$ cat config.mk
export PLATFORM = ihp-sg13g2
export DESIGN_NAME = htif_ctrl
export DESIGN_NICKNAME = d
export VERILOG_FILES = /design/src/rtl/htif_pkg.sv /design/src/rtl/htif_fifo.sv /design/src/rtl/htif_ctrl.sv
export SDC_FILE = /design/constraint.sdc
export NUM_CORES = 1
export LEC_CHECK = 0
export BUFFER_PORTS_ARGS = -buffer_cell sg13g2_buf_2
export CAP_MARGIN = 20
export CORE_MARGIN = 25
export CORE_UTILIZATION = 61
export CTS_CLUSTER_SIZE = 7
export DETAILED_ROUTE_END_ITERATION = 8
export PLACE_DENSITY = 0.88
export SLEW_MARGIN = 25
export SYNTH_ARGS = -nofsm -noshare
export SYNTH_HDL_FRONTEND = slang
export SYNTH_HIERARCHICAL = 1
export SYNTH_SLANG_ARGS = --single-unit
export TNS_END_PERCENT = 5
$ cat constraint.sdc
create_clock -name CLK -period 6.1 [get_ports CLK]
set_clock_uncertainty 0.15 [all_clocks]
set_input_delay 0.305 -clock CLK [delete_from_list [all_inputs] [get_ports CLK]]
set_output_delay 0.305 -clock CLK [all_outputs]
set_load 0.02 [all_outputs]
$ cat src/rtl/htif_pkg.sv
// Shared types and tohost field helpers for the HTIF controller.
package htif_pkg;
   typedef enum logic [2:0] {ST_IDLE, ST_DECODE, ST_PUSH, ST_ACK, ST_HALT} state_t;

   localparam logic [7:0]  DEV_SYS       = 8'd0;
   localparam logic [7:0]  DEV_CON       = 8'd1;
   localparam logic [7:0]  CMD_PUTC      = 8'd1;
   localparam logic [31:0] WDT_EXIT_CODE = 32'hFFFF_FFFF;

   function automatic logic [7:0] th_dev(input logic [63:0] t);
      return t[63:56];
   endfunction

   function automatic logic [7:0] th_cmd(input logic [63:0] t);
      return t[55:48];
   endfunction

   function automatic logic [7:0] th_byte(input logic [63:0] t);
      return t[7:0];
   endfunction

   function automatic logic [31:0] th_exit_code(input logic [63:0] t);
      return t[32:1];
   endfunction

   // Acknowledge word echoes dev/cmd with a payload of 1.
   function automatic logic [63:0] th_ack(input logic [63:0] t);
      return {t[63:48], 48'd1};
   endfunction
endpackage

$ cat src/rtl/htif_fifo.sv
// Synchronous console FIFO; extra pointer bit separates full from empty.
module htif_fifo #(
   parameter int WIDTH = 8,
   parameter int DEPTH = 16
) (
   input  logic             CLK,
   input  logic             RST,
   input  logic             push,
   input  logic [WIDTH-1:0] wdata,
   input  logic             pop,
   output logic             full,
   output logic             empty,
   output logic [WIDTH-1:0] rdata
);
   localparam int AW = $clog2(DEPTH);

   logic [WIDTH-1:0] mem [DEPTH];
   logic [AW:0]      wr_ptr, rd_ptr;
   logic             do_push, do_pop;

   assign empty   = (wr_ptr == rd_ptr);
   assign full    = (wr_ptr[AW] != rd_ptr[AW]) && (wr_ptr[AW-1:0] == rd_ptr[AW-1:0]);
   assign do_push = push && !full;
   assign do_pop  = pop && !empty;
   // Head reads as zero when empty so the output is clean straight out of reset.
   assign rdata   = empty ? '0 : mem[rd_ptr[AW-1:0]];

   always_ff @(posedge CLK or posedge RST) begin
      if (RST) begin
         wr_ptr <= '0;
         rd_ptr <= '0;
      end else begin
         if (do_push) wr_ptr <= wr_ptr + {{AW{1'b0}}, 1'b1};
         if (do_pop)  rd_ptr <= rd_ptr + {{AW{1'b0}}, 1'b1};
      end
   end

   always_ff @(posedge CLK) begin
      if (do_push) mem[wr_ptr[AW-1:0]] <= wdata;
   end
endmodule

$ cat src/rtl/htif_ctrl.sv
// HTIF controller: decodes tohost writes into exit / putchar / ack and sequences the reply.
// Optional watchdog enabled by defining HTIF_WATCHDOG_EN.
module htif_ctrl
   import htif_pkg::*;
#(
   parameter int XLEN       = 64,
   parameter int CON_DEPTH  = 16,
   parameter int WDT_CYCLES = 1000000
) (
   input  logic            CLK,
   input  logic            RST,
   input  logic            tohost_we,
   input  logic [XLEN-1:0] tohost,
   output logic            tohost_busy,
   output logic            fromhost_we,
   output logic [XLEN-1:0] fromhost,
   output logic            con_valid,
   input  logic            con_ready,
   output logic [7:0]      con_data,
   output logic            exit_valid,
   output logic [31:0]     exit_code,
   output logic            overrun,
   output logic            wdt_expired
);
   state_t          state, state_nx;
   logic [XLEN-1:0] req;
   logic            wdt_hit;
   logic            fifo_push, fifo_full, fifo_empty;
   logic            is_exit, is_putc;

   assign is_exit = (th_dev(req) == DEV_SYS) && req[0];
   assign is_putc = (th_dev(req) == DEV_CON) && (th_cmd(req) == CMD_PUTC);

`ifdef HTIF_WATCHDOG_EN
   logic [31:0] wdt_cnt;

   assign wdt_hit = (state != ST_HALT) && (wdt_cnt == 32'(WDT_CYCLES - 1));

   always_ff @(posedge CLK or posedge RST) begin
      if (RST) begin
         wdt_cnt     <= '0;
         wdt_expired <= 1'b0;
      end else begin
         if (state != ST_HALT) wdt_cnt <= wdt_cnt + 32'd1;
         if (wdt_hit)          wdt_expired <= 1'b1;
      end
   end
`else
   assign wdt_hit     = 1'b0;
   assign wdt_expired = 1'b0;
`endif

   always_ff @(posedge CLK or posedge RST) begin
      if (RST) state <= ST_IDLE;
      else     state <= state_nx;
   end

   // Watchdog expiry preempts everything, including a same-cycle DECODE exit.
   always_comb begin
      state_nx = state;
      if (wdt_hit) begin
         state_nx = ST_HALT;
      end else begin
         case (state)
            ST_IDLE:   if (tohost_we) state_nx = ST_DECODE;
            ST_DECODE: state_nx = is_exit ? ST_HALT : (is_putc ? ST_PUSH : ST_ACK);
            ST_PUSH:   if (!fifo_full) state_nx = ST_ACK;
            ST_ACK:    state_nx = ST_IDLE;
            ST_HALT:   state_nx = ST_HALT;
            default:   state_nx = ST_IDLE;
         endcase
      end
   end

   always_comb begin
      tohost_busy = (state != ST_IDLE);
      fifo_push   = (state == ST_PUSH) && !fifo_full && !wdt_hit;
      fromhost_we = (state == ST_ACK) && !wdt_hit;
      fromhost    = fromhost_we ? th_ack(req) : '0;
   end

   always_ff @(posedge CLK or posedge RST) begin
      if (RST) begin
         req        <= '0;
         exit_valid <= 1'b0;
         exit_code  <= '0;
         overrun    <= 1'b0;
      end else if (wdt_hit) begin
         exit_valid <= 1'b1;
         exit_code  <= WDT_EXIT_CODE;
      end else begin
         if (state == ST_IDLE && tohost_we) req <= tohost;
         if (state == ST_DECODE && is_exit) begin
            exit_valid <= 1'b1;
            exit_code  <= th_exit_code(req);
         end
         if (tohost_we && (state inside {ST_DECODE, ST_PUSH, ST_ACK})) overrun <= 1'b1;
      end
   end

   htif_fifo #(.WIDTH(8), .DEPTH(CON_DEPTH)) u_con_fifo (
      .CLK   (CLK),
      .RST   (RST),
      .push  (fifo_push),
      .wdata (th_byte(req)),
      .pop   (con_ready),
      .full  (fifo_full),
      .empty (fifo_empty),
      .rdata (con_data)
   );

   assign con_valid = !fifo_empty;
endmodule
* Yosys cells after proc, flatten, opt, wreduce, memory -nomap -nowiden
Memories as Yosys holds them, arrays and structs flattened.
Index checks and enable logic that the tools add are counted.
** Storage, ports and cells
- Register bits after elaboration :: 111
- Memory bits (writable) :: 128
- Memories kept :: 1
** Cells by class
- $add $sub $neg :: 2
- Equal/unequal tests :: 11
- Mux-type cells :: 9
- Reduce and logical (&&, ||, !) cells :: 16
** Memory list
- u_con_fifo.mem :: words 16, width 8, rd ports 1, clocked after Yosys merged registers in 0, wr ports 1, RTL line htif_fifo.sv:17 : logic [WIDTH-1:0] mem [DEPTH];
** Operator list (count)
- $mux 64 :: 1
- $eq 8x1->1 const B :: 2
- $pmux 3 s4 :: 1
- $add 5x1->5 const B :: 2
- $logic_and 1x1->1 :: 9
- $mux 3 :: 3
- $logic_not 8->1 :: 1
- $mux 8 :: 1
- $eq 3x2->1 const B :: 2
- $reduce_bool 3->1 :: 2
- $eq 5x5->1 :: 1
- $eq 4x4->1 :: 1
- $ne 2x2->1 const B :: 2
- $eq 3x1->1 const B :: 1
- $eq 3x3->1 const B :: 1
- $logic_not 3->1 :: 1
- $mux 1 :: 3
- $logic_not 1->1 :: 2
- $reduce_and 2->1 :: 1
- $ne 1x1->1 :: 1

* Longest topological paths before layout
Gate-level depths: netlist of the first run.
- Depth in word-level cells :: 7
- Gate-level depth with buffers :: 14

* Modules after synthesis
Netlist of the first run, hierarchy kept.
** Modules (own cells, without submodules)
- htif_fifo :: times used 1, cells each 478, area an instance 12386.6 µm², seq. area each 6760.5 µm²
- htif_ctrl :: times used 1, cells each 280, area an instance 6716.9 µm², seq. area each 4213.0 µm²

* Worst setup path after synthesis of the first run
Ideal clock, no wire load.
- Path kind :: register -> register
- Start :: register u_con_fifo.rd_ptr[0]
- End :: memory u_con_fifo.mem[15][0]
- Arrival :: 1646 ps
- Setup slack :: 4182 ps
- Stages on the path, launching flop included :: 15
- Path buffers :: 6
- Period minus slack after synthesis :: 1918 ps
- Cell sequence :: dfrbpq_1 -> buf_4 -> xor2_1 -> nor4_2 -> buf_8 -> buf_16 -> buf_8 -> and2_1 -> nand2b_1 -> nor3_1 -> buf_1 -> nand4_1 -> a21oi_1 -> buf_4 -> mux2_1
** Between the ends
- Longest elaborated chain between the ends :: 7
** Ends and longest elaborated chain
- from (decl) :: RTL line htif_fifo.sv:18 : logic [AW:0] wr_ptr, rd_ptr;
- from (signal assigned) :: RTL line htif_fifo.sv:34 : if (do_pop) rd_ptr <= rd_ptr + {{AW{1'b0}}, 1'b1};
- $eq 4x4->1 :: RTL line htif_fifo.sv:22 : assign full = (wr_ptr[AW] != rd_ptr[AW]) && (wr_ptr[AW-1:0] == rd_ptr[AW-1:0]);
- $logic_and 1x1->1 :: RTL line htif_fifo.sv:22
- named net fifo_full :: RTL line htif_ctrl.sv:28 : logic fifo_push, fifo_full, fifo_empty;
- $logic_not 1->1 :: RTL line htif_ctrl.sv:77 : fifo_push = (state == ST_PUSH) && !fifo_full && !wdt_hit;
- $logic_and 1x1->1 :: RTL line htif_ctrl.sv:77
- named net fifo_push :: RTL line htif_ctrl.sv:28
- $logic_and 1x1->1 :: RTL line htif_fifo.sv:23 : assign do_push = push && !full;
- $mux 1 :: RTL line htif_fifo.sv:39 : if (do_push) mem[wr_ptr[AW-1:0]] <= wdata;
- $mux 1 (not written as such) :: RTL line htif_fifo.sv:39
- to (decl) :: RTL line htif_fifo.sv:17
The timed path passes the listed nets, and every way through them passes these cells.

* Final worst setup path of the first run
- Start :: register u_con_fifo.rd_ptr[2]
- End :: output con_data[3]
** Between the ends
- Longest elaborated chain between the ends :: 2
- Elaborated cells between the ends (all ways) :: 3
- Those cells by class :: eq/ne: 1; mux: 1; memory: 1
** Ends and longest elaborated chain
- $mem_v2 16x8 or $eq 5x5->1 (tied branches)
- $mux 8 * :: RTL line htif_fifo.sv:26 : assign rdata = empty ? '0 : mem[rd_ptr[AW-1:0]];
- to (decl) :: RTL line htif_ctrl.sv:19 : output logic [7:0] con_data,
Every way passes the cells marked *; elsewhere a longest branch is shown, timed or not.

==> results of run 1 <==
==> path summary, 6_finish.rpt <==
check	from	endpoint	slack (ps)	depth (start not counted)
min in group asynchronous	RST	u_con_fifo/wr_ptr[0]	110	2
max in group asynchronous	RST	req[18]	4670	6
worst min-delay path	tohost[62]	req[62]	60	2
worst min register to register	exit_valid	exit_valid	130	1
worst max register to register	u_con_fifo/rd_ptr[3]	u_con_fifo/mem[6][0]	3650	9
worst max-delay path	u_con_fifo/rd_ptr[2]	con_data[3]	3640	7
==> where the power goes <==
part / internal, mW / total (mW) / switching, mW
Sequential: 2.84 / 3.10 / 0.260
Clock: 0.868 / 1.29 / 0.426
Combinational: 0.809 / 1.49 / 0.679
Total: 4.52 / 5.89 / 1.37
==> Yosys cell counts (all sizes together) <==
| master | number | share of area |
|---|---|---|
| nand2b | 13 | 0.0062 |
| inv | 8 | 0.0023 |
| o21ai | 9 | 0.0043 |
| buf | 117 | 0.073 |
| dfrbpq | 224 | 0.57 |
| and2 | 20 | 0.0095 |
| mux4 | 32 | 0.064 |
| nand3b | 1 | 0.00066 |
| nand3 | 16 | 0.0076 |
| tiehi | 1 | 0.00038 |
| nand4 | 8 | 0.0046 |
| mux2 | 209 | 0.20 |
| xnor2 | 1 | 0.00076 |
| a22oi | 8 | 0.0045 |
| xor2 | 15 | 0.011 |
| nor2b | 11 | 0.0052 |
| nor2 | 8 | 0.0030 |
| or2 | 1 | 0.00047 |
| nor4 | 3 | 0.0028 |
| nor3 | 7 | 0.0033 |
| nand2 | 12 | 0.0046 |
| a21oi | 33 | 0.018 |
| tielo | 1 | 0.00038 |
==> worst max-delay path, cell delays in order, from the launching register on <==
cell and delay [ps]:
dfrbpq_1 290, buf_1 270, buf_1 220, buf_1 280, mux4_1 310, a22oi_1 100
a21oi_1 120, buf_2 130
==> flip-flops by register name, indices dropped and copies added, names as in the netlist <==
name	flops
u_con_fifo/mem	128
exit_valid	1
u_con_fifo/rd_ptr	5
u_con_fifo/wr_ptr	5
req	49
exit_code	32
state	3
overrun	1
==> per-layer routing <==
| metal | vias to the layer above | GRT usage | routed length, um |
|---|---|---|---|
| Metal5 | - | 0 | 0 |
| Metal2 | 2862 | 0.214 | 18200 |
| Metal4 | 0 | 0.000256 | 665 |
| Metal3 | 117 | 0.138 | 14900 |
| Metal1 | 3226 | - | - |
==> per-stage QoR <==
stage | worst slack (ps) | total power [mW] | util | area [um2]
floorplan | 3950 | 4.25 | - | 20400
global placement | 3720 | 4.53 | 0.669 | 20500
detailed placement | 3670 | 4.59 | 0.669 | 20500
CTS | 3620 | 5.89 | 0.724 | 22200
global route | 3490 | 6.11 | 0.724 | 22200
finish | 3640 | 5.89 | 0.724 | 22200
==> logic make-up after synthesis <==
group,share of synthesized area
flops,0.574
simple gates,0.0480
mux,0.262
buf+inv,0.0756
compound gates,0.0268
xor+xnor,0.0122
other cells,0.000760
==> final cells by class <==
type                    instances  area share
clock buffers                  41      0.0751
inverters                       8     0.00196
multi-input cells             407       0.301
flip-flops and latches        224       0.495
tie cells                     176      0.0576
repair buffers                183      0.0693
==> qor.txt, run 1 <==
Tcrit/Tclk final = 0.404
Wire per inst = 32.5 um
Cts hold-fix bufs = 0
DP HPWL = 25,300 um
Number of core rows = 46
Register Area = 11,000 um2
Gr usage total = 0.0862
Setup Buffers After CTS = 0
Vias = 6,205
Core area = 30,600 um2
Max-fanout violation count = 0
Die area = 51,500 um2
Worst min-delay path class = in2reg
Total routed wirelength = 33,800 um
CTS tree = done
DP Cell Count = 998
H-Tree Depth = 3
Synthesis Warnings = 4
Area Overhead vs Synth = 16.0%
I/O Pins = 178
# diodes = 0
CP endpoint kind = output pin
Residual DRC = 0
Netlist cell types = 29
Flops & latches, synth = 224
Slew HR = 0.733
Gate Count Post-Synth = 758
Cell area power density = 266 nW/um2
Global placement routability congestion = 0.567
Tmin final = 2460 ps
Post-route ant nets = 0
Chip width = 227 um
Final max-slew violation count = 0
RSZ-0062 raised after global routing = false
CP required = 5640 ps
Post-CTS Resized = 0
Final #Nets = 1,109
Fin cells = 1,039
Clk Latency, worst-skew pair = 290 ps
Vert. Die Dim = 227 um
Startpoint types = register
Worst-margin pin slew = 671 ps
Initial antenna violation count = 0
Commonest non-fill, non-tap cell in the layout = dfrbpq_1
Crit Path Category = reg2out
Seq/Total Area, Yosys = 0.574
TritonCTS buffer count = 41
Leak = 717 nW
Clock transition at path regs = 20 ps
Share of layout cells above drive strength 1 = 0.159
Number of global-route vias before repair = 6,733
Max FO, Critical Path = 8
Multi-input logic area = 6670 um2
Max clock buf depth = 3
Total negative slack = 0 ps
Initial Util = 0.624
First-pass DRT Iterations = 4
Total grt overflow = 0
Worst Path Arrival = 2010 ps
Largest net degree at the start of global routing = 9
Root Driver = buf_8
Commonest cells after routing, fill and taps aside = 224 x dfrbpq_1, 209 x mux2_1, 128 x tiehi
Final hold vios = 0
PortBufs = 114
Max Cap Viol = 0
Worst vdd ir = 2.99 mV
Tap cells = 0
Syn avg cell area = 25.2 um2
TritonCTS Sinks = 224
Hold WS = 60.2 ps
Mapped Area = 19,100 um2
Via-to-Cell Ratio = 5.97
Fill count = 1,133
Achievable Freq = 0.406 GHz
First-pass GRT wire length = 50,500 um
Outcome = completed
First DRT Iteration DRCs = 274
Setup violators final = 0
Note: power is estimated with default switching activity, not from simulation.
==> inputs of run 2 (changes only) <==
Settings changed: CORE_UTILIZATION 61 to 51, PLACE_DENSITY 0.88 to 0.78.
Clock period 6.1 ns to 2.21 ns, I/O delays scaled along.
==> run 2 against run 1 <==
Net effect:
- routed wire length is 5.6% higher
- first-iteration DRC count is 13% higher
- clock power grew to 2.8 times the previous value
- non-clock buffer count is 77 higher
- setup slack worse by 3500 ps
- cell count is 7.4% higher
- sequential cell count stayed put
- combinational power grew to 2.8 times the previous value
- critical path depth is 1 lower
- register-to-register slack worse by 3500 ps
- global-route usage is 0.66 points lower
- largest power group unchanged
- highest routed layer unchanged
==> qor.txt, run 2 (synthesis results as in run 1) <==
Startpoint types = register
Via-to-Cell Ratio = 5.79
Outcome = completed
Commonest cells after routing, fill and taps aside = 224 x dfrbpq_1, 209 x mux2_1, 132 x buf_2
CP peak stage delay = 310 ps
Cell family with most CP delay = buffers and inverters
P_int = 12.6 mW
Chip width = 244 um
Final hold vios = 0
First-pass DRT Iterations = 6
Achievable Freq = 0.487 GHz
TritonCTS Sinks = 224
Reg-to-Reg Start = u_con_fifo/rd_ptr[2]
Slew HR = 0.824
Tap cells = 0
Tmin final = 2060 ps
CP max stage cell = dfrbpq_1
Seq pwr share = 0.523
First-pass GRT wire length = 53,600 um
Pwr Total = 16.4 mW
Worst R2R Setup Slack = 150 ps
Worst min-delay path class = reg2reg
Die area = 59,300 um2
Cell area power density = 705 nW/um2
Total routed wirelength = 35,600 um
Vias = 6,457
DP HPWL = 25,500 um
PortBufs = 114
# diodes = 0
Worst Path Arrival = 1790 ps
RSZ-0062 raised after global routing = false
Worst vdd ir = 9.61 mV
Total negative slack = 0 ps
R2R depth = 11
Number of core rows = 50
Gr usage total = 0.0797
Global placement routability congestion = 0.572
Crit path top cell by count = buf_1
Max-fanout violation count = 0
Setup violators final = 0
Leak = 1020 nW
Sw Pwr = 3.81 mW
Setup Buffers After CTS = 0
Largest net degree at the start of global routing = 9
Logic pwr share = 0.259
Core area = 36,500 um2
Max reg flops = 128
Commonest non-fill, non-tap cell in the layout = dfrbpq_1
Total grt overflow = 0
Max Cap Viol = 0
H-Tree Depth = 3
Max clock buf depth = 3
CP endpoint kind = output pin
Residual DRC = 0
Worst-margin pin slew = 440 ps
Worst R2R End = u_con_fifo/mem[14][4]
Number of global-route vias before repair = 7,086
Share of layout cells above drive strength 1 = 0.165
Final max-slew violation count = 0
I/O Pins = 178
Vert. Die Dim = 244 um
Worst setup path start = u_con_fifo/rd_ptr[2]
Clock transition at path regs = 20 ps
CTS tree = done
TritonCTS buffer count = 41
Final #Nets = 1,186
CP Cell Sequence = buf_1 > buf_1 > mux4_1 > o21ai_1 > nor3_1 > buf_2
Initial Util = 0.524
Worst setup path end = con_data[7]
Crit path depth = 6
Crit Path Category = reg2out
Tcrit/Tclk final = 0.930
Root Driver = buf_8
First DRT Iteration DRCs = 310
Buf+Inv Stages, Crit Path = 3
CP required = 1950 ps
Max FO, Critical Path = 8
Area Overhead vs Synth = 21.7%
Clk Latency, worst-skew pair = 290 ps
Wire per inst = 31.9 um
Sw Share = 0.233
Initial antenna violation count = 0
Post-route ant nets = 0
Clock power frac = 0.219
==> run 2: worst min path at each step <==
| stage | start | endpoint | slack [ps] | cells after the start |
|---|---|---|---|---|
| 3_3_place_gp | overrun | overrun | 120 | 2 |
| 2_1_floorplan | tohost_we | overrun | 70 | 2 |
| 4_1_cts | exit_valid | exit_valid | 130 | 1 |
| 3_5_place_dp | exit_valid | exit_valid | 120 | 1 |
| 5_1_grt | overrun | overrun | 150 | 2 |
| 6_report | exit_valid | exit_valid | 130 | 1 |
==> run 2: per-layer routing <==
| layer | part of all wire | routed length, um | global-route usage |
|---|---|---|---|
| Metal3 | 0.44 | 15800 | 0.129 |
| Metal2 | 0.54 | 19300 | 0.197 |
| Metal5 | 0 | 0 | 0 |
| Metal4 | 0.015 | 526 | 0 |
==> run 2: through the flow <==
| step | cell area, um2 | util | instances | setup slack, ps | hold slack, ps |
|---|---|---|---|---|---|
| after global placement | 20700 | 0.568 | 1022 | 238 | 124 |
| after global routing | 23200 | 0.637 | 1116 | 1.75 | 150 |
| after CTS | 23200 | 0.637 | 1116 | 8.79 | 131 |
| after floorplan | 20400 | - | 932 | 254 | 69.4 |
| final | 23200 | 0.637 | 1116 | 155 | 132 |
| after detailed placement | 20700 | 0.568 | 1022 | 192 | 124 |
==> run 2: power groups by stage <==
stage	sequential [mW]	clock, mW	combinational (mW)
6_report	8.56	3.58	4.24
3_3_place_gp	8.56	0	4.05
3_5_place_dp	8.61	0	4.12
5_1_grt	8.71	3.75	4.55
2_1_floorplan	8.38	0	3.36
4_1_cts	8.57	3.61	4.22
==> run 2: final cells by class <==
class / instances / area [um2]
Timing Repair Buffer: 260 / 2610
Multi-Input combinational cell: 407 / 6670
Inverter: 8 / 43.5
Clock buffer: 41 / 1660
Tie cell: 176 / 1280
Sequential cell: 224 / 11000
Fill cell: 1575 / 13200
==> run 2: repair_timing <==
item	4_1_cts	5_1_grt
endpoints found under the hold margin	59	0
hold buffers	53	0
setup endpoints to repair	1	5
gates resized for setup	1	2
cloned	0	0
